<file path="config.mk">
export PLATFORM = asap7
export DESIGN_NAME = display_channel_sequencer
export DESIGN_NICKNAME = d
export VERILOG_FILES = /design/src/rtl/display_pkg.sv /design/src/rtl/switch_debouncer.sv /design/src/rtl/display_channel_sequencer.sv
export SDC_FILE = /design/constraint.sdc
export NUM_CORES = 1
export LEC_CHECK = 0
export BUFFER_PORTS_ARGS = -buffer_cell BUFx2_ASAP7_75t_R
export CAP_MARGIN = 20
export CORE_MARGIN = 1.2
export CORE_UTILIZATION = 55
export CORNER = TC
export CTS_CLUSTER_DIAMETER = 30
export DETAILED_ROUTE_END_ITERATION = 10
export GPL_TIMING_DRIVEN = 0
export PLACE_DENSITY_LB_ADDON = 0.3
export SLEW_MARGIN = 20
export SYNTH_ARGS = -nofsm -noshare
export SYNTH_HDL_FRONTEND = slang
export SYNTH_SLANG_ARGS = --single-unit
</file>
<file path="constraint.sdc">
# times in ps, capacitances in fF
create_clock -name clk -period 550 [get_ports clk]
set_input_delay 110 -clock clk [delete_from_list [all_inputs] [get_ports clk]]
set_output_delay 110 -clock clk [all_outputs]
set_load 1 [all_outputs]
</file>
<file path="src/rtl/display_pkg.sv">
// Shared types and constants for the display channel sequencer.
//   state_t      : sequencer mode (off, single channel, invalid switches, auto-scan)
//   DP_VOLT      : decimal point after the leading digit (X.XXX)
//   DP_NONE      : no decimal points
//   err_pattern  : all-4'hE fill used for the invalid-switch display value
package display_pkg;

  typedef enum logic [1:0] {
    S_OFF    = 2'd0,
    S_SINGLE = 2'd1,
    S_ERR    = 2'd2,
    S_SCAN   = 2'd3
  } state_t;

  localparam logic [3:0] DP_VOLT = 4'b1000;
  localparam logic [3:0] DP_NONE = 4'b0000;

  localparam int MAX_DATA_W = 64;

  // Nibbles below data_w are 4'hE, anything above is zero; callers truncate.
  function automatic logic [MAX_DATA_W-1:0] err_pattern(input int data_w);
    logic [MAX_DATA_W-1:0] pat;
    pat = '0;
    for (int i = 0; i < MAX_DATA_W / 4; i++) begin
      if (i < data_w / 4) pat[i*4 +: 4] = 4'hE;
    end
    return pat;
  endfunction

endpackage

</file>
<file path="src/rtl/switch_debouncer.sv">
// Two-flop synchroniser plus stability timer for a vector of raw switches.
// The debounced vector only takes a new value after the synchronised vector
// has held still for CYCLES consecutive cycles.
//   clk    : system clock
//   reset  : synchronous active-high reset
//   sw_raw : asynchronous switch inputs
//   sw_db  : debounced, registered switch vector
module switch_debouncer #(
  parameter int WIDTH  = 12,
  parameter int CYCLES = 1_000_000
) (
  input  logic             clk,
  input  logic             reset,
  input  logic [WIDTH-1:0] sw_raw,
  output logic [WIDTH-1:0] sw_db
);

  localparam int               CNT_W    = $clog2(CYCLES);
  localparam logic [CNT_W-1:0] CNT_LOAD = CNT_W'(CYCLES - 1);

  logic [WIDTH-1:0] sync_q1;
  logic [WIDTH-1:0] sync_q2;
  logic [CNT_W-1:0] stable_cnt;

  // sync_q1 is what sync_q2 becomes on this edge, so comparing the two
  // restarts the timer on the same edge the synchronised vector changes.
  always_ff @(posedge clk) begin
    if (reset) begin
      sync_q1    <= '0;
      sync_q2    <= '0;
      stable_cnt <= '0;
      sw_db      <= '0;
    end else begin
      sync_q1 <= sw_raw;
      sync_q2 <= sync_q1;
      if (sync_q1 != sync_q2) begin
        stable_cnt <= CNT_LOAD;
      end else if (stable_cnt != '0) begin
        stable_cnt <= stable_cnt - 1'b1;
      end else begin
        sw_db <= sync_q2;
      end
    end
  end

endmodule

</file>
<file path="src/rtl/display_channel_sequencer.sv">
// Picks which measurement channel feeds the seven-segment path and LEDs,
// either from one-hot switches or by auto-scanning enabled channels, and
// registers the value together with its display format.
//   clk         : system clock
//   reset       : synchronous active-high reset
//   sw_mode     : raw one-hot channel select switches
//   sw_dec      : raw force-decimal switch
//   sw_auto     : raw auto-scan enable
//   sw_hold     : raw hold/freeze switch
//   ch_data     : packed channel values, channel i at [i*DATA_W +: DATA_W]
//   value_out   : registered selected value
//   use_decimal : 1 = downstream shows BCD, 0 = hex
//   dp_mask     : decimal point enables for digits 4..1
//   ch_idx      : index of the displayed channel
//   err         : invalid switch combination active
//   update      : one-cycle pulse when the output bundle changes
//
// state    | meaning
// S_OFF    | no channel selected, display blank value 0
// S_SINGLE | exactly one mode switch set, show that channel
// S_ERR    | several mode switches set, show error code
// S_SCAN   | auto-scan rotates through SCAN_MASK channels
module display_channel_sequencer
  import display_pkg::*;
#(
  parameter int                 NUM_CH          = 9,
  parameter int                 DATA_W          = 16,
  parameter int                 DEBOUNCE_CYCLES = 1_000_000,
  parameter int                 DWELL_CYCLES    = 100_000_000,
  parameter logic [NUM_CH-1:0]  DEC_MASK        = 9'b010010010,
  parameter logic [NUM_CH-1:0]  VOLT_MASK       = 9'b010010010,
  parameter logic [NUM_CH-1:0]  SCAN_MASK       = '1,
  parameter logic [DATA_W-1:0]  ERR_CODE        = DATA_W'(err_pattern(DATA_W))
) (
  input  logic                       clk,
  input  logic                       reset,
  input  logic [NUM_CH-1:0]          sw_mode,
  input  logic                       sw_dec,
  input  logic                       sw_auto,
  input  logic                       sw_hold,
  input  logic [NUM_CH*DATA_W-1:0]   ch_data,
  output logic [DATA_W-1:0]          value_out,
  output logic                       use_decimal,
  output logic [3:0]                 dp_mask,
  output logic [$clog2(NUM_CH)-1:0]  ch_idx,
  output logic                       err,
  output logic                       update
);

  localparam int                   IDX_W      = $clog2(NUM_CH);
  localparam int                   SW_W       = NUM_CH + 3;
  localparam int                   DWELL_W    = $clog2(DWELL_CYCLES);
  localparam logic [DWELL_W-1:0]   DWELL_LOAD = DWELL_W'(DWELL_CYCLES - 1);

  logic [SW_W-1:0]   sw_db;
  logic [NUM_CH-1:0] db_mode;
  logic              db_dec;
  logic              db_auto;
  logic              db_hold;

  switch_debouncer #(
    .WIDTH  (SW_W),
    .CYCLES (DEBOUNCE_CYCLES)
  ) u_debounce (
    .clk    (clk),
    .reset  (reset),
    .sw_raw ({sw_hold, sw_auto, sw_dec, sw_mode}),
    .sw_db  (sw_db)
  );

  assign db_mode = sw_db[NUM_CH-1:0];
  assign db_dec  = sw_db[NUM_CH];
  assign db_auto = sw_db[NUM_CH+1];
  assign db_hold = sw_db[NUM_CH+2];

  state_t             state;
  state_t             nxt_state;
  logic [IDX_W-1:0]   scan_idx;
  logic [DWELL_W-1:0] dwell_cnt;
  logic [IDX_W-1:0]   single_idx;
  logic [IDX_W-1:0]   scan_first;
  logic [IDX_W-1:0]   scan_succ;
  logic [IDX_W-1:0]   disp_idx;
  logic [IDX_W-1:0]   sel_idx;
  logic               sel_valid;
  logic               entering;
  logic               dwell_tc;
  int                 mode_ones;
  int                 succ_pos;

  logic [DATA_W-1:0]  nxt_value;
  logic               nxt_dec;
  logic [3:0]         nxt_dp;
  logic [IDX_W-1:0]   nxt_idx;
  logic               nxt_err;

  always_comb begin
    mode_ones  = 0;
    single_idx = '0;
    for (int i = 0; i < NUM_CH; i++) begin
      if (db_mode[i]) begin
        mode_ones  = mode_ones + 1;
        single_idx = IDX_W'(i);
      end
    end
  end

  always_comb begin
    if (db_auto)             nxt_state = S_SCAN;
    else if (mode_ones == 0) nxt_state = S_OFF;
    else if (mode_ones == 1) nxt_state = S_SINGLE;
    else                     nxt_state = S_ERR;
  end

  // Walking down means the lowest set bit is the last one written.
  always_comb begin
    scan_first = '0;
    for (int i = NUM_CH - 1; i >= 0; i--) begin
      if (SCAN_MASK[i]) scan_first = IDX_W'(i);
    end
  end

  // Nearest enabled channel after scan_idx, wrapping; a lone enabled
  // channel is found at offset NUM_CH, i.e. itself.
  always_comb begin
    scan_succ = scan_idx;
    succ_pos  = 0;
    for (int off = NUM_CH; off >= 1; off--) begin
      succ_pos = int'(scan_idx) + off;
      if (succ_pos >= NUM_CH) succ_pos = succ_pos - NUM_CH;
      if (SCAN_MASK[IDX_W'(succ_pos)]) scan_succ = IDX_W'(succ_pos);
    end
  end

  assign entering = (nxt_state == S_SCAN) && (state != S_SCAN);
  assign dwell_tc = (dwell_cnt == '0);

  // Scan index as it will stand after this edge, so the output register
  // shows the new channel on the same edge the index moves.
  always_comb begin
    if (entering)                                  disp_idx = scan_first;
    else if (state == S_SCAN && !db_hold && dwell_tc) disp_idx = scan_succ;
    else                                           disp_idx = scan_idx;
  end

  always_comb begin
    nxt_value = '0;
    nxt_dec   = 1'b0;
    nxt_dp    = DP_NONE;
    nxt_idx   = '0;
    nxt_err   = 1'b0;
    sel_idx   = '0;
    sel_valid = 1'b0;
    case (nxt_state)
      S_SINGLE: begin
        sel_idx   = single_idx;
        sel_valid = 1'b1;
      end
      S_SCAN: begin
        sel_idx   = disp_idx;
        sel_valid = (SCAN_MASK != '0);
      end
      S_ERR: begin
        nxt_value = ERR_CODE;
        nxt_idx   = ch_idx;
        nxt_err   = 1'b1;
      end
      default: ;
    endcase
    if (sel_valid) begin
      nxt_value = ch_data[sel_idx*DATA_W +: DATA_W];
      nxt_idx   = sel_idx;
      nxt_dec   = db_dec | DEC_MASK[sel_idx];
      nxt_dp    = VOLT_MASK[sel_idx] ? DP_VOLT : DP_NONE;
    end
  end

  always_ff @(posedge clk) begin
    if (reset) begin
      state       <= S_OFF;
      scan_idx    <= '0;
      dwell_cnt   <= '0;
      value_out   <= '0;
      use_decimal <= 1'b0;
      dp_mask     <= DP_NONE;
      ch_idx      <= '0;
      err         <= 1'b0;
      update      <= 1'b0;
    end else begin
      state <= nxt_state;

      if (entering) begin
        scan_idx  <= scan_first;
        dwell_cnt <= DWELL_LOAD;
      end else if (state == S_SCAN && !db_hold) begin
        if (dwell_tc) begin
          scan_idx  <= scan_succ;
          dwell_cnt <= DWELL_LOAD;
        end else begin
          dwell_cnt <= dwell_cnt - 1'b1;
        end
      end

      if (db_hold) begin
        update <= 1'b0;
      end else begin
        update      <= {nxt_value, nxt_dec, nxt_dp, nxt_idx, nxt_err} !=
                       {value_out, use_decimal, dp_mask, ch_idx, err};
        value_out   <= nxt_value;
        use_decimal <= nxt_dec;
        dp_mask     <= nxt_dp;
        ch_idx      <= nxt_idx;
        err         <= nxt_err;
      end
    end
  end

endmodule

</file>
=== Word level (Yosys, flattened, before mapping) ===
Memories as Yosys holds them, arrays and structs flattened.
Cells that the tools add are included.
W data, S select, Z words.

* Logic and storage cells: 173
* Register bits: 116
* Latch bits: 0
* Memories kept: 10
* ROM bits: 160
* Bits in writable memories: 0
* Input port bits: 158
* Output and inout bits: 27

{| class="wikitable"
|+ Memories
! memory !! depth !! bits a word !! read ports !! clocked after memory_dff !! wr ports !! RTL line !! text
|-
| (name not given) || 16 || 1 || 1 || 0 || 0 || display_channel_sequencer.sv:174 || <nowiki>nxt_dp = VOLT_MASK[sel_idx] ? DP_VOLT : DP_NONE;</nowiki>
|-
| (name not given) || 16 || 1 || 1 || 0 || 0 || display_channel_sequencer.sv:131 || <nowiki>if (SCAN_MASK[IDX_W'(succ_pos)]) scan_succ = IDX_W'(succ_pos);</nowiki>
|-
| (name not given) || 16 || 1 || 1 || 0 || 0 || display_channel_sequencer.sv:131 ||
|-
| (name not given) || 16 || 1 || 1 || 0 || 0 || display_channel_sequencer.sv:131 ||
|-
| (name not given) || 16 || 1 || 1 || 0 || 0 || display_channel_sequencer.sv:131 ||
|-
| (name not given) || 16 || 1 || 1 || 0 || 0 || display_channel_sequencer.sv:131 ||
|-
| +4 memories || n/a || n/a || n/a || n/a || n/a || n/a ||
|}

* Shifts and indexed selects: 1
* Magnitude comparators: 19
* Add/sub/neg operators: 28
* Multipliers: 0
* Equal/unequal tests: 8
* Div/mod/pow operators: 0
* Reduce and logical (&&, ||, !) cells: 15
* Mux-type cells: 74
* Bitwise gates (word level): 3

{| class="wikitable"
|+ Operators by type and width
! cell !! count
|-
| $add A32 B2 Y32 const B || 8
|-
| $mux W32 || 8
|-
| $shiftx A144 B9 Y16 || 1
|-
| $mux W4 || 31
|-
| $mux W27 || 3
|-
| $lt A4 B6 Y1 const B || 9
|-
| $ge A5 B4 Y1 const B || 9
|-
| $mux W20 || 2
|-
| $sub A4 B4 Y4 const B || 9
|-
| $eq A32 B2 Y1 const B || 1
|-
| $logic_not A32 Y1 || 1
|-
| $mux W16 || 2
|-
| $logic_not A27 Y1 || 1
|-
| $sub A27 B1 Y27 const B || 1
|-
| $ne A26 B26 Y1 || 1
|-
| $mux W1 || 24
|-
| $add A4 B3 Y5 const B || 4
|-
| $reduce_bool A20 Y1 || 1
|-
| $sub A20 B1 Y20 const B || 1
|-
| $ne A12 B12 Y1 || 1
|-
| $add A4 B2 Y5 const B || 2
|-
| $add A4 B4 Y5 const B || 2
|-
| $pmux W4 S2 || 1
|-
| $reduce_or A2 Y1 || 4
|-
| other kinds (12) || 21
|}

=== Depth between registers and ports, before layout ===
Gate-level depths: netlist of run 1.

* Word-level depth: 30
* Depth in mapped cells: 15
* Gate-level depth less buffers: 12

=== Modules after synthesis ===
A second synthesis of run 1 with hierarchy kept.

* Cell total of the unflattened synthesis: 849
* Area total of the unflattened synthesis: 107.309 um^2

{| class="wikitable"
|+ By module, submodules not included
! module !! seq. area each (um^2) !! instances !! area an instance (um^2) !! cells each
|-
| display_channel_sequencer || 16.621 || 1 || 71.704 || 594
|-
| switch_debouncer || 16.330 || 1 || 35.604 || 255
|}

=== Worst setup path before layout of run 1 ===
OpenSTA, ideal clock, no wires.

* Path type: register to register
* Start point: register u_debounce.sw_db[1]
* End point: register update
* Stages on the path, launching flop included: 14
* Arrival time: 500.2 ps
* Clock period less this slack: 520.0 ps
* Slack: 30.0 ps
* Path buffers: 1
* Required time: 530.3 ps
* Library setup time: 19.7 ps
* Cell sequence: DFFHQNx1 XNOR2x2 XNOR2x2 XNOR2x2 AOI22x1 OA31x2 AND4x1 BUFx6f NAND2x1 OA211x2 OR4x1 AND5x1 OAI21x1 OA31x2

* Longest elaborated chain between the ends: 28
* Elaborated cells between the ends (all ways): 49
* Those cells by class: add/sub (7); eq/ne (5); shift (1); mux (31); bitwise (1); reduce/logical (3); memory (1)

{| class="wikitable"
|+ RTL lines
! item !! RTL line !! text
|-
| start, declared || switch_debouncer.sv:15 || <nowiki>output logic [WIDTH-1:0] sw_db</nowiki>
|-
| start signal, assigned || switch_debouncer.sv:41 || <nowiki>sw_db <= sync_q2;</nowiki>
|-
| branches (longest 27 deep; another with $add A32 B2 Y32) || n/a ||
|-
| $ne A26 B26 Y1 * || display_channel_sequencer.sv:207 || <nowiki>update <= {nxt_value, nxt_dec, nxt_dp, nxt_idx, nxt_err} !=</nowiki>
|-
| end signal, assigned || display_channel_sequencer.sv:207 ||
|-
| end, declared || display_channel_sequencer.sv:47 || <nowiki>output logic update</nowiki>
|}

Every way passes the cells marked *. The select of a mux whose other input is x is not followed.
A chain may end at the register's enable or synchronous reset.

=== Worst setup path in the final report of run 1 ===
* Start point: register dwell_cnt[17]
* End point: register update

* Longest elaborated chain between the ends: 10
* Elaborated cells between the ends (all ways): 15
* Those cells by class: eq/ne (1); shift (1); mux (9); bitwise (1); reduce/logical (2); memory (1)

{| class="wikitable"
|+ RTL lines
! item !! RTL line !! text
|-
| start, declared || display_channel_sequencer.sv:79 || <nowiki>logic [DWELL_W-1:0] dwell_cnt;</nowiki>
|-
| start signal, assigned || display_channel_sequencer.sv:200 || <nowiki>dwell_cnt <= dwell_cnt - 1'b1;</nowiki>
|-
| $logic_not A27 Y1 * || display_channel_sequencer.sv:136 || <nowiki>assign dwell_tc = (dwell_cnt == '0);</nowiki>
|-
| $logic_and A1 B1 Y1 * || display_channel_sequencer.sv:142 || <nowiki>else if (state == S_SCAN && !db_hold && dwell_tc) disp_idx = scan_succ;</nowiki>
|-
| $mux W4 * || display_channel_sequencer.sv:142 ||
|-
| $mux W4 * || display_channel_sequencer.sv:141 || <nowiki>if (entering) disp_idx = scan_first;</nowiki>
|-
| $pmux W4 S2 * || display_channel_sequencer.sv:154 || <nowiki>case (nxt_state)</nowiki>
|-
| branches (longest 4 deep; another with $shiftx A144 B9 Y16) || n/a ||
|-
| $ne A26 B26 Y1 * || display_channel_sequencer.sv:207 ||
|}

Marks and branches as above.

==> run_summary.xml, run 1 <==
<?xml version="1.0" encoding="UTF-8"?>
<metrics>
  <group name="status">
    <metric name="run_status" unit="">completed</metric>
  </group>
  <group name="power">
    <metric name="cell_leakage_power" unit="nW">147</metric>
    <metric name="p_per_area" unit="nW/µm²">4370</metric>
    <metric name="post-layout-total-power" unit="W">0.000611</metric>
    <metric name="peakVddDrop" unit="mV">1.55</metric>
  </group>
  <group name="global_routing">
    <metric name="grt_overflow" unit="">0</metric>
    <metric name="grt_first_pass_wirelength" unit="mm">4.66</metric>
    <metric name="maximum_number_of_pins_on_one_net_before_global_route_repair" unit="">17</metric>
    <metric name="grt_pass1_vias" unit="">8969</metric>
    <metric name="grt_util_all_layers" unit="%">12.8</metric>
  </group>
  <group name="synthesis">
    <metric name="sequential_area_share_after_synthesis" unit="%">28.3</metric>
    <metric name="simple_logic_cell_fraction_of_the_synthesized_area" unit="%">28.1</metric>
    <metric name="total_standard_cell_area_after_synthesis" unit="µm²">116</metric>
    <metric name="syn_area_per_cell" unit="µm²">0.125</metric>
    <metric name="yosys.cell_types.count" unit="">43</metric>
    <metric name="synthesis.instances" unit="">927</metric>
    <metric name="synthArstFlopShare" unit="%">0</metric>
    <metric name="xor_xnor_share_of_the_synthesized_area" unit="%">7.65</metric>
    <metric name="synth_flop_cell" unit="">DFFHQNx1_ASAP7_75t_R</metric>
    <metric name="synth_compound_area_share" unit="%">29.1</metric>
    <metric name="yosys_warnings" unit="">1</metric>
    <metric name="ys_ff_latch" unit="">113</metric>
    <metric name="synth_fa_ha_area_share" unit="%">0.339</metric>
    <metric name="synth_comb_area_leader" unit="">compound AO/OA/AOI/OAI gates</metric>
  </group>
  <group name="placement">
    <metric name="port_buffers" unit="">181</metric>
    <metric name="gp_congestion" unit="">0.645</metric>
    <metric name="hpwl" unit="mm">2.43</metric>
    <metric name="pre_cts_slack" unit="ps">-15.7</metric>
  </group>
  <group name="sta">
    <metric name="timing_worst_slew_pin_value" unit="ps">83.4</metric>
    <metric name="final-max-slew-violation-count" unit="">0</metric>
    <metric name="max_freq" unit="MHz">1850</metric>
    <metric name="timing.final.hold_violations" unit="">0</metric>
    <metric name="fin_hold_ws" unit="ps">44.5</metric>
    <metric name="finalSetupViolations" unit="">0</metric>
    <metric name="final.period_utilization" unit="%">98.3</metric>
    <metric name="relSlewSlack" unit="%">73.9</metric>
    <metric name="worst_clock_skew" unit="ps">5.70</metric>
    <metric name="setup_slack" unit="ps">9.11</metric>
    <metric name="final.min_clock_period" unit="ps">541</metric>
    <metric name="rsz0062_at_grt" unit="">no</metric>
  </group>
  <group name="worst_hold_path">
    <metric name="holdCritStartpoint" unit="">sw_mode[1]</metric>
    <metric name="min_delay_worst_endpoint" unit="">u_debounce.sync_q1[1]</metric>
    <metric name="hold_depth" unit="">2</metric>
    <metric name="hp-class" unit="">in2reg</metric>
  </group>
  <group name="detailed_routing">
    <metric name="drc" unit="">0</metric>
    <metric name="drtAntennaViolNets" unit="">0</metric>
    <metric name="drt_wl_total" unit="mm">3.10</metric>
    <metric name="routed-via-count" unit="">9901</metric>
    <metric name="first_iter_violations" unit="">243</metric>
    <metric name="routed_via_density" unit="">7.88</metric>
    <metric name="dr.pass1.iters" unit="">4</metric>
    <metric name="wl_per_cell" unit="µm">2.47</metric>
  </group>
  <group name="worst_setup_path">
    <metric name="worst-endpoint-required" unit="ps">626</metric>
    <metric name="reg2reg_depth" unit="">13</metric>
    <metric name="regToRegSetupSlack" unit="ps">9</metric>
    <metric name="path_cells" unit="">AND4x2 &gt; AND5x1 &gt; AND5x2 &gt; XNOR2x2 &gt; AOI22x1 &gt; AND2x2 &gt; BUFx2 &gt; AO33x2 &gt; OA31x2 &gt; NOR2x1 &gt; XNOR2x2 &gt; OR5x1 &gt; OA31x2</metric>
    <metric name="reg2reg_from" unit="">dwell_cnt[17]</metric>
    <metric name="slowest_stage" unit="">DFFHQNx1_ASAP7_75t_R</metric>
    <metric name="crit_path_start_kind" unit="">flip-flop</metric>
    <metric name="critical_path_peak_fanout" unit="">10</metric>
    <metric name="setup.worst_path.class" unit="">reg2reg</metric>
    <metric name="end_kind" unit="">flip-flop</metric>
    <metric name="rr_endpoint" unit="">update</metric>
    <metric name="timing.critical_path.arrival" unit="ps">617</metric>
    <metric name="critPathMaxStageDelay" unit="ps">63</metric>
  </group>
  <group name="floorplanning">
    <metric name="coreArea" unit="µm²">207</metric>
    <metric name="floorplan.die.height" unit="µm">16.9</metric>
    <metric name="initial_core_util" unit="%">56.2</metric>
    <metric name="io-pin-count" unit="">185</metric>
    <metric name="std_cell_rows" unit="">53</metric>
    <metric name="dieWidth" unit="µm">16.9</metric>
    <metric name="dieArea" unit="µm²">287</metric>
  </group>
  <group name="cts">
    <metric name="tritoncts" unit="">done</metric>
    <metric name="clock_tree.root_cell" unit="">BUFx4_ASAP7_75t_R</metric>
    <metric name="cts.htree.levels" unit="">4</metric>
    <metric name="clk_pin_slew_worst_paths" unit="ps">14</metric>
    <metric name="clock_latency_on_the_worst_skew_pair" unit="ps">84</metric>
    <metric name="cts_made_buffers" unit="">17</metric>
    <metric name="cts.hold.buffers_added" unit="">0</metric>
    <metric name="cts.path.max_buffers" unit="">2</metric>
    <metric name="numClockSinks" unit="">113</metric>
  </group>
  <group name="final_layout">
    <metric name="antennaDiodeCount" unit="">0</metric>
    <metric name="synthToLayoutAreaGrowth" unit="%">20.2</metric>
    <metric name="drive_gt1_share" unit="%">50.6</metric>
    <metric name="final_net_count" unit="">1297</metric>
  </group>
  <group name="job">
    <metric name="drv_cap" unit="">0</metric>
  </group>
</metrics>
-- final cells by class --
class	instances	area (µm²)
multi-input cells	689	75.9
fillers	1109	67.4
flip-flops and latches	113	33.0
repair buffers	191	14.1
clock buffers	25	5.25
plain buffers	59	5.00
well taps	106	3.09
inverters	65	2.84
clock inverters	5	0.394
tie cells	3	0.131
-- repair_timing --
item / 4_1_cts / 5_1_grt
gates resized for setup: 2 / 14
pin swaps: 2 / 3
setup buffers: 4 / 6
setup endpoints to repair: 1 / 1
-- worst max path at each step --
stage	start	endpoint	slack (ps)	depth (start not counted)
5_1_grt	u_debounce.sw_db[2]	update	0.2	13
3_5_place_dp	u_debounce.sw_db[1]	update	-16	13
6_report	dwell_cnt[17]	update	9	13
3_3_place_gp	u_debounce.sw_db[1]	update	-15	14
2_1_floorplan	u_debounce.sw_db[1]	update	30	13
4_1_cts	u_debounce.sw_db[3]	update	2	14
-- power breakdown --
part           switching, W  internal, W  total (W)
Combinational     0.0000210    0.0000352  0.0000563
Sequential       0.00000331     0.000247   0.000250
Clock              0.000102     0.000202   0.000304
-- worst max-delay path: cells and delay by family, from the launching register on --
family,cells,cell delay [ps]
compound gates,4,128
buf+inv,1,36
simple gates,6,230
xor+xnor,2,74
flops,1,63
-- layout by cell type, fill, tap and decap left out, types with 26 or more instances in the layout --
master,Yosys,final
AND4x1_ASAP7_75t_R,27,26
AO21x1_ASAP7_75t_R,49,49
AOI22x1_ASAP7_75t_R,26,26
NAND2x1_ASAP7_75t_R,68,68
AND3x1_ASAP7_75t_R,37,36
OA211x2_ASAP7_75t_R,37,37
OA21x2_ASAP7_75t_R,59,59
INVx1_ASAP7_75t_R,65,65
AND2x2_ASAP7_75t_R,119,119
BUFx2_ASAP7_75t_R,46,225
NOR2x1_ASAP7_75t_R,37,37
DFFHQNx1_ASAP7_75t_R,113,113
XNOR2x2_ASAP7_75t_R,47,47
-- flip-flops by register name, summed over array words and instances, names as in the netlist, 2 cells and up --
signal,flops
value_out,16
state,2
u_debounce.sync_q1,12
u_debounce.sync_q2,12
ch_idx,4
u_debounce.sw_db,12
u_debounce.stable_cnt,20
dwell_cnt,27
scan_idx,4
-- cell usage after synthesis (24+ instances only) --
cell | instances | area (µm²)
INVx1_ASAP7_75t_R | 65 | 2.84
AND4x1_ASAP7_75t_R | 27 | 2.76
XNOR2x2_ASAP7_75t_R | 47 | 7.54
AOI22x1_ASAP7_75t_R | 26 | 3.79
AND3x1_ASAP7_75t_R | 37 | 3.24
DFFHQNx1_ASAP7_75t_R | 113 | 33.0
OA21x2_ASAP7_75t_R | 59 | 6.02
NOR2x1_ASAP7_75t_R | 37 | 3.24
OR3x1_ASAP7_75t_R | 24 | 2.10
OA211x2_ASAP7_75t_R | 37 | 4.32
NAND2x1_ASAP7_75t_R | 68 | 5.95
BUFx2_ASAP7_75t_R | 46 | 3.35
AND2x2_ASAP7_75t_R | 119 | 10.4
AO21x1_ASAP7_75t_R | 49 | 4.29
AO221x1_ASAP7_75t_R | 26 | 3.79
-- routing by layer --
layer	vias to the layer above	global-route usage, %	wire, µm
M7	-	0	0
M6	0	0	0
M5	0	3.53	103
M4	101	3.63	425
M3	784	26.3	1480
M2	5276	28.9	1090
M1	3740	-	-
-- through the flow --
step,cells,setup TNS [ps],util (%),area (µm²)
6_report,1256,0,67.5,140
3_3_place_gp,1216,-14.5,64.1,133
2_1_floorplan,929,0,-,116
4_1_cts,1250,0,67.0,139
3_5_place_dp,1216,-15.7,64.1,133
5_1_grt,1256,0,67.5,140
-- cell families after synthesis --
group	after synthesis
xor+xnor	55
simple gates	355
buf+inv	124
other cells	1
flops	113
fa+ha+maj	3
compound gates	276
(Power assumes the default switching activity.)
==> run 2, diff against run 1 <==
--- a/config.mk
+++ b/config.mk
@@ -14,6 +14,7 @@
 export DETAILED_ROUTE_END_ITERATION = 10
 export GPL_TIMING_DRIVEN = 0
 export PLACE_DENSITY_LB_ADDON = 0.3
+export RECOVER_POWER = 25
 export SLEW_MARGIN = 20
 export SYNTH_ARGS = -nofsm -noshare
 export SYNTH_HDL_FRONTEND = slang
==> constraint.sdc (replaced) <==
# times in ps, capacitances in fF
create_clock -name clk -period 690 [get_ports clk]
set_input_delay 138 -clock clk [delete_from_list [all_inputs] [get_ports clk]]
set_output_delay 138 -clock clk [all_outputs]
set_load 1 [all_outputs]
==> run_summary.xml, run 2 (same netlist as run 1, synthesis figures left out) <==
<?xml version="1.0" encoding="UTF-8"?>
<metrics>
  <group name="status">
    <metric name="run_status" unit="">completed</metric>
  </group>
  <group name="cts">
    <metric name="clk_pin_slew_worst_paths" unit="ps">13</metric>
    <metric name="cts_made_buffers" unit="">17</metric>
    <metric name="cts.hold.buffers_added" unit="">0</metric>
    <metric name="clock_tree.root_cell" unit="">BUFx4_ASAP7_75t_R</metric>
    <metric name="cts.htree.levels" unit="">4</metric>
    <metric name="numClockSinks" unit="">113</metric>
    <metric name="tritoncts" unit="">done</metric>
    <metric name="cts.path.max_buffers" unit="">2</metric>
    <metric name="postCtsSetupRepairBufs" unit="">0</metric>
    <metric name="clock_latency_on_the_worst_skew_pair" unit="ps">85</metric>
    <metric name="post_cts_resized" unit="">0</metric>
  </group>
  <group name="worst_hold_path">
    <metric name="hp-class" unit="">reg2reg</metric>
    <metric name="hold_depth" unit="">1</metric>
    <metric name="holdCritStartpoint" unit="">u_debounce.sync_q1[9]</metric>
    <metric name="min_delay_worst_endpoint" unit="">u_debounce.sync_q2[9]</metric>
  </group>
  <group name="power">
    <metric name="p_per_area" unit="nW/µm²">3520</metric>
    <metric name="cell_leakage_power" unit="nW">144</metric>
    <metric name="peakVddDrop" unit="mV">1.25</metric>
  </group>
  <group name="sta">
    <metric name="final.period_utilization" unit="%">82.8</metric>
    <metric name="timing_worst_slew_pin_value" unit="ps">84.6</metric>
    <metric name="finalSetupViolations" unit="">0</metric>
    <metric name="max_freq" unit="MHz">1750</metric>
    <metric name="timing.final.hold_violations" unit="">0</metric>
    <metric name="rsz0062_at_grt" unit="">no</metric>
    <metric name="final-max-slew-violation-count" unit="">0</metric>
    <metric name="final.min_clock_period" unit="ps">571</metric>
    <metric name="setup_total_negative_slack" unit="ps">0</metric>
    <metric name="fin_hold_ws" unit="ps">55.9</metric>
    <metric name="relSlewSlack" unit="%">73.6</metric>
    <metric name="worst_clock_skew" unit="ps">5.90</metric>
  </group>
  <group name="floorplanning">
    <metric name="initial_core_util" unit="%">56.2</metric>
    <metric name="coreArea" unit="µm²">207</metric>
    <metric name="dieArea" unit="µm²">287</metric>
    <metric name="io-pin-count" unit="">185</metric>
    <metric name="std_cell_rows" unit="">53</metric>
    <metric name="floorplan.die.height" unit="µm">16.9</metric>
    <metric name="dieWidth" unit="µm">16.9</metric>
  </group>
  <group name="detailed_routing">
    <metric name="drtAntennaViolNets" unit="">0</metric>
    <metric name="routed_via_density" unit="">7.83</metric>
    <metric name="routed-via-count" unit="">9750</metric>
    <metric name="first_iter_violations" unit="">230</metric>
    <metric name="dr.pass1.iters" unit="">4</metric>
    <metric name="wl_per_cell" unit="µm">2.48</metric>
    <metric name="drt_wl_total" unit="mm">3.09</metric>
    <metric name="drc" unit="">0</metric>
  </group>
  <group name="global_routing">
    <metric name="grt_pass1_vias" unit="">8941</metric>
    <metric name="grt_util_all_layers" unit="%">12.8</metric>
    <metric name="grt_overflow" unit="">0</metric>
    <metric name="maximum_number_of_pins_on_one_net_before_global_route_repair" unit="">17</metric>
    <metric name="grt_first_pass_wirelength" unit="mm">4.65</metric>
  </group>
  <group name="final_layout">
    <metric name="antennaDiodeCount" unit="">0</metric>
    <metric name="synthToLayoutAreaGrowth" unit="%">18.9</metric>
    <metric name="final_cell_mix" unit="">BUFx2_ASAP7_75t_R, AND2x2_ASAP7_75t_R, DFFHQNx1_ASAP7_75t_R</metric>
    <metric name="largest_reg_flops" unit="">27</metric>
    <metric name="largest-register" unit="">dwell_cnt</metric>
    <metric name="mostFrequentLayoutCell" unit="">BUFx2_ASAP7_75t_R</metric>
    <metric name="reg_top3" unit="">dwell_cnt x27, u_debounce.stable_cnt x20, value_out x16</metric>
    <metric name="final_net_count" unit="">1287</metric>
    <metric name="drive_gt1_share" unit="%">49.6</metric>
  </group>
  <group name="worst_setup_path">
    <metric name="worst-endpoint-required" unit="ps">760</metric>
    <metric name="critical_path_peak_fanout" unit="">10</metric>
    <metric name="setup.worst_path.class" unit="">reg2reg</metric>
    <metric name="end_kind" unit="">flip-flop</metric>
    <metric name="reg2reg_from" unit="">u_debounce.sw_db[1]</metric>
    <metric name="regToRegSetupSlack" unit="ps">119</metric>
    <metric name="rr_endpoint" unit="">update</metric>
    <metric name="reg2reg_depth" unit="">14</metric>
    <metric name="timing.critical_path.arrival" unit="ps">641</metric>
    <metric name="crit_path_start_kind" unit="">flip-flop</metric>
  </group>
  <group name="placement">
    <metric name="port_buffers" unit="">181</metric>
    <metric name="hpwl" unit="mm">2.43</metric>
    <metric name="gp_congestion" unit="">0.645</metric>
  </group>
  <group name="job">
    <metric name="drv_cap" unit="">0</metric>
  </group>
</metrics>
run 2: cell types whose count changed in the layout (fill, tap and decap cells not counted):
| cell | previous run | this run |
|---|---|---|
| AO221x1_ASAP7_75t_R | 25 | 26 |
| BUFx2_ASAP7_75t_R | 225 | 228 |
| AND3x1_ASAP7_75t_R | 36 | 37 |
| AO22x1_ASAP7_75t_R | 12 | 13 |
| NAND3x2_ASAP7_75t_R | 1 | 0 |
| BUFx3_ASAP7_75t_R | 15 | 9 |
| AND4x2_ASAP7_75t_R | 2 | 0 |
| BUFx4f_ASAP7_75t_R | 5 | 2 |
| NAND3x1_ASAP7_75t_R | 3 | 4 |
| AND3x2_ASAP7_75t_R | 1 | 0 |
| AND4x1_ASAP7_75t_R | 26 | 28 |
| BUFx6f_ASAP7_75t_R | 7 | 3 |
| AO221x2_ASAP7_75t_R | 1 | 0 |
| AO22x2_ASAP7_75t_R | 1 | 0 |
run 2: worst max-delay path by stage:
| stage | startpoint | to | depth (start not counted) |
|---|---|---|---|
| after floorplan | u_debounce.sw_db[1] | update | 13 |
| after global placement | u_debounce.sw_db[1] | update | 14 |
| after detailed placement | u_debounce.sw_db[1] | update | 13 |
| after CTS | u_debounce.sw_db[1] | update | 13 |
| after global routing | u_debounce.sw_db[1] | update | 14 |
| final | u_debounce.sw_db[1] | update | 14 |
run 2: layout make-up:
class / instances / area, µm²
multi-input combinational: 689 / 75.7
buffer: 59 / 4.69
timing repair buffer: 181 / 13.2
tap: 106 / 3.09
inverter: 65 / 2.84
clock inverter: 5 / 0.394
sequential: 113 / 33.0
fill: 1117 / 68.8
clock buffer: 25 / 5.25
tie: 3 / 0.131
run 2: worst max-delay path, cell delays in order (launching register included):
cell and delay, ps:
DFFHQNx1_ASAP7_75t_R 71, XNOR2x2_ASAP7_75t_R 43, XNOR2x2_ASAP7_75t_R 43, XNOR2x1_ASAP7_75t_R 36
AOI22x1_ASAP7_75t_R 37, OR3x1_ASAP7_75t_R 51, BUFx2_ASAP7_75t_R 40, BUFx3_ASAP7_75t_R 40
AOI22x1_ASAP7_75t_R 21, AOI221x1_ASAP7_75t_R 31, AO22x1_ASAP7_75t_R 37, OR3x1_ASAP7_75t_R 33
NAND2x1_ASAP7_75t_R 12, OR5x1_ASAP7_75t_R 22, OA31x2_ASAP7_75t_R 30
run 2: through the flow:
stage	cell area, µm²	power, W	worst slack, ps	utilization, %	std cells
floorplan	116	0.000230	170	-	929
global placement	133	0.000249	125	64.1	1216
detailed placement	133	0.000250	124	64.1	1216
CTS	138	0.000488	126	66.8	1246
global route	138	0.000497	105	66.8	1246
finish	138	0.000487	119	66.8	1246
run 2: where the power goes:
| part | switching [W] | leakage (nW) | internal (W) |
|---|---|---|---|
| clock | 0.0000816 | 8.33 | 0.000161 |
| combinational | 0.0000167 | 110 | 0.0000281 |
| sequential | 0.00000264 | 25.0 | 0.000197 |
| total | 0.000101 | 144 | 0.000386 |
run 2: layer usage:
metal / up-vias / wire, µm / track usage [%]
M7: - / 0 / 0
M6: 0 / 0 / 0
M5: 0 / 102 / 3.53
M4: 101 / 424 / 3.62
M3: 783 / 1480 / 26.2
M2: 5144 / 1080 / 28.9
M1: 3722 / - / -
==> run 3, diff against run 2 <==
--- a/config.mk
+++ b/config.mk
@@ -8,7 +8,7 @@
 export BUFFER_PORTS_ARGS = -buffer_cell BUFx2_ASAP7_75t_R
 export CAP_MARGIN = 20
 export CORE_MARGIN = 1.2
-export CORE_UTILIZATION = 55
+export CORE_UTILIZATION = 51
 export CORNER = TC
 export CTS_CLUSTER_DIAMETER = 30
 export DETAILED_ROUTE_END_ITERATION = 10
==> constraint.sdc (replaced) <==
# times in ps, capacitances in fF
create_clock -name clk -period 461 [get_ports clk]
set_input_delay 92.2 -clock clk [delete_from_list [all_inputs] [get_ports clk]]
set_output_delay 92.2 -clock clk [all_outputs]
set_load 1 [all_outputs]
==> run_summary.xml, run 3 (same netlist as run 1, synthesis figures left out) <==
<?xml version="1.0" encoding="UTF-8"?>
<metrics>
  <group name="sta">
    <metric name="final.min_clock_period" unit="ps">519</metric>
    <metric name="setup_slack" unit="ps">-57.7</metric>
    <metric name="worst_clock_skew" unit="ps">6.37</metric>
    <metric name="relSlewSlack" unit="%">74.9</metric>
    <metric name="finalSetupViolations" unit="">7</metric>
    <metric name="fin_hold_ws" unit="ps">25.5</metric>
    <metric name="final.period_utilization" unit="%">113</metric>
    <metric name="timing.final.hold_violations" unit="">0</metric>
    <metric name="final-max-slew-violation-count" unit="">0</metric>
    <metric name="setup_total_negative_slack" unit="ps">-103</metric>
    <metric name="timing_worst_slew_pin_value" unit="ps">80.3</metric>
    <metric name="rsz0062_at_grt" unit="">yes</metric>
    <metric name="max_freq" unit="MHz">1930</metric>
  </group>
  <group name="detailed_routing">
    <metric name="drc" unit="">0</metric>
    <metric name="detailroute.wirelength.m4" unit="µm">379</metric>
    <metric name="routed-via-count" unit="">9960</metric>
    <metric name="wl_per_cell" unit="µm">2.46</metric>
    <metric name="uppermost_routed_layer" unit="">M5</metric>
    <metric name="m3RoutedLength" unit="mm">1.54</metric>
    <metric name="drtAntennaViolNets" unit="">0</metric>
    <metric name="drt-m2-wl" unit="mm">1.12</metric>
    <metric name="first_iter_violations" unit="">321</metric>
    <metric name="routed_via_density" unit="">7.69</metric>
    <metric name="dr.pass1.iters" unit="">4</metric>
    <metric name="drt_wl_total" unit="mm">3.18</metric>
  </group>
  <group name="status">
    <metric name="run_status" unit="">complete, but fails checks</metric>
    <metric name="violations" unit="">negative setup slack</metric>
  </group>
  <group name="power">
    <metric name="pwr-share-seq" unit="%">42.2</metric>
    <metric name="power.internal" unit="W">0.000530</metric>
    <metric name="sw_frac_of_total" unit="%">24.8</metric>
    <metric name="power_frac_comb" unit="%">9.6</metric>
    <metric name="cell_leakage_power" unit="nW">157</metric>
    <metric name="post-layout-total-power" unit="W">0.000705</metric>
    <metric name="peakVddDrop" unit="mV">2.70</metric>
    <metric name="switchingPower" unit="W">0.000175</metric>
    <metric name="power.clock.fraction" unit="%">48.1</metric>
    <metric name="p_per_area" unit="nW/µm²">4900</metric>
  </group>
  <group name="cts">
    <metric name="clock_latency_on_the_worst_skew_pair" unit="ps">85</metric>
    <metric name="tritoncts" unit="">done</metric>
    <metric name="cts.htree.levels" unit="">4</metric>
    <metric name="clock_tree.root_cell" unit="">BUFx4_ASAP7_75t_R</metric>
    <metric name="cts_made_buffers" unit="">17</metric>
    <metric name="numClockSinks" unit="">113</metric>
    <metric name="cts.path.max_buffers" unit="">2</metric>
    <metric name="clk_pin_slew_worst_paths" unit="ps">15</metric>
  </group>
  <group name="worst_hold_path">
    <metric name="hold_depth" unit="">2</metric>
    <metric name="min_delay_worst_endpoint" unit="">u_debounce.sync_q1[7]</metric>
    <metric name="holdCritStartpoint" unit="">sw_mode[7]</metric>
    <metric name="hp-class" unit="">in2reg</metric>
  </group>
  <group name="worst_setup_path">
    <metric name="critical_path.n_buffers_inverters" unit="">0</metric>
    <metric name="crit_path_start_kind" unit="">flip-flop</metric>
    <metric name="cp_top_family" unit="">simple AND/OR/NAND/NOR gates</metric>
    <metric name="worst-endpoint-required" unit="ps">540</metric>
    <metric name="slowest_stage" unit="">DFFHQNx1_ASAP7_75t_R</metric>
    <metric name="critical_path_peak_fanout" unit="">6</metric>
    <metric name="setup.worst_path.class" unit="">reg2reg</metric>
    <metric name="reg2reg_from" unit="">dwell_cnt[17]</metric>
    <metric name="path_cells" unit="">AND4x2 &gt; AND5x1 &gt; AND5x2 &gt; XNOR2x2 &gt; AO22x2 &gt; AND2x4 &gt; OA211x2 &gt; OR3x1 &gt; OR4x1 &gt; AO31x2 &gt; OR5x1 &gt; OA31x2</metric>
    <metric name="end_kind" unit="">flip-flop</metric>
    <metric name="rr_endpoint" unit="">update</metric>
    <metric name="critPathMaxStageDelay" unit="ps">56</metric>
    <metric name="regToRegSetupSlack" unit="ps">-58</metric>
    <metric name="reg2reg_depth" unit="">12</metric>
    <metric name="timing.critical_path.arrival" unit="ps">597</metric>
  </group>
  <group name="job">
    <metric name="drv_cap" unit="">0</metric>
  </group>
  <group name="floorplanning">
    <metric name="floorplan.die.height" unit="µm">17.5</metric>
    <metric name="dieArea" unit="µm²">306</metric>
    <metric name="io-pin-count" unit="">185</metric>
    <metric name="coreArea" unit="µm²">223</metric>
    <metric name="std_cell_rows" unit="">55</metric>
    <metric name="initial_core_util" unit="%">52.2</metric>
    <metric name="dieWidth" unit="µm">17.5</metric>
  </group>
  <group name="final_layout">
    <metric name="mostFrequentLayoutCell" unit="">BUFx2_ASAP7_75t_R</metric>
    <metric name="final_cell_mix" unit="">BUFx2_ASAP7_75t_R, AND2x2_ASAP7_75t_R, DFFHQNx1_ASAP7_75t_R</metric>
    <metric name="synthToLayoutAreaGrowth" unit="%">23.8</metric>
    <metric name="drive_gt1_share" unit="%">53.1</metric>
    <metric name="final_net_count" unit="">1330</metric>
    <metric name="largest_reg_flops" unit="">27</metric>
    <metric name="reg_top3" unit="">dwell_cnt x27, u_debounce.stable_cnt x20, value_out x16</metric>
    <metric name="antennaDiodeCount" unit="">0</metric>
    <metric name="largest-register" unit="">dwell_cnt</metric>
    <metric name="final.fill_count" unit="">1184</metric>
    <metric name="final_design_instance_area_without_fill" unit="µm²">144</metric>
  </group>
  <group name="global_routing">
    <metric name="grt_util_all_layers" unit="%">12.3</metric>
    <metric name="grt_overflow" unit="">0</metric>
    <metric name="grt_first_pass_wirelength" unit="mm">4.72</metric>
    <metric name="grt_pass1_vias" unit="">8979</metric>
    <metric name="maximum_number_of_pins_on_one_net_before_global_route_repair" unit="">17</metric>
  </group>
  <group name="placement">
    <metric name="gp_congestion" unit="">0.611</metric>
    <metric name="hpwl" unit="mm">2.40</metric>
    <metric name="port_buffers" unit="">181</metric>
    <metric name="dpl_cell_area" unit="µm²">133</metric>
  </group>
</metrics>
## run 3: changes by cell type in the layout (fill, tap and decap cells not counted), sizes merged
cell | before | now
CKINVDC | 0 | 2
BUF | 265 | 303
INV | 70 | 75
## run 3: routing by layer
metal | track usage, % | up-vias
M6 | 0 | 0
M4 | 3.43 | 113
M3 | 25.5 | 727
M2 | 26.5 | 5316
M7 | 0 | -
M1 | - | 3804
M5 | 4.10 | 0
## run 3: cell type report
cell class / instances / area, µm² / area share, %
clock buffer: 20 / 3.99 / 2.78
timing repair buffer: 224 / 17.2 / 11.9
tie: 3 / 0.131 / 0.0912
multi-input combinational: 689 / 76.4 / 53.1
tap: 110 / 3.21 / 2.23
sequential: 113 / 33.0 / 22.9
buffer: 59 / 5.63 / 3.91
clock inverter: 12 / 1.59 / 1.10
inverter: 65 / 2.86 / 1.99
## run 3: power by group through the flow
| stage | Combinational (W) | Sequential, W | Clock (W) |
|---|---|---|---|
| floorplan | 0.0000381 | 0.000306 | 0 |
| global placement | 0.0000665 | 0.000307 | 0 |
| detailed placement | 0.0000669 | 0.000307 | 0 |
| CTS | 0.0000676 | 0.000298 | 0.000341 |
| global route | 0.0000706 | 0.000298 | 0.000351 |
| finish | 0.0000680 | 0.000298 | 0.000339 |
## run 3: timing repair
| action | in CTS | in global routing |
|---|---|---|
| setup buffers | 34 | 6 |
| gates resized for setup | 37 | 9 |
| pin swaps | 31 | 18 |
| setup endpoints to repair | 15 | 14 |
| cloned | 3 | 0 |
| hold buffers | 0 | 0 |
## run 3: worst max-delay path by stage
stage / from / end / slack, ps / cells after the start
3_5_place_dp: u_debounce.sw_db[1] / update / -99 / 14
6_report: dwell_cnt[17] / update / -58 / 12
2_1_floorplan: u_debounce.sw_db[1] / update / -53 / 13
3_3_place_gp: u_debounce.sw_db[1] / update / -96 / 14
5_1_grt: u_debounce.sw_db[3] / update / -67 / 14
4_1_cts: u_debounce.sw_db[3] / update / -55 / 14
## run 3: metrics by stage
| step | std cells | worst slack, ps | utilization [%] |
|---|---|---|---|
| floorplan | 929 | -53.3 | - |
| global placement | 1220 | -96.2 | 59.6 |
| detailed placement | 1220 | -99.2 | 59.6 |
| CTS | 1289 | -54.7 | 64.1 |
| global route | 1295 | -67.2 | 64.6 |
| finish | 1295 | -57.7 | 64.6 |
## run 3: worst register-to-register path: stages, from the launching register on
cell                  delay, ps
DFFHQNx1_ASAP7_75t_R         56
AND4x2_ASAP7_75t_R           46
AND5x1_ASAP7_75t_R           45
AND5x2_ASAP7_75t_R           44
XNOR2x2_ASAP7_75t_R          43
AO22x2_ASAP7_75t_R           37
AND2x4_ASAP7_75t_R           27
OA211x2_ASAP7_75t_R          38
OR3x1_ASAP7_75t_R            36
OR4x1_ASAP7_75t_R            44
AO31x2_ASAP7_75t_R           24
OR5x1_ASAP7_75t_R            48
OA31x2_ASAP7_75t_R           25
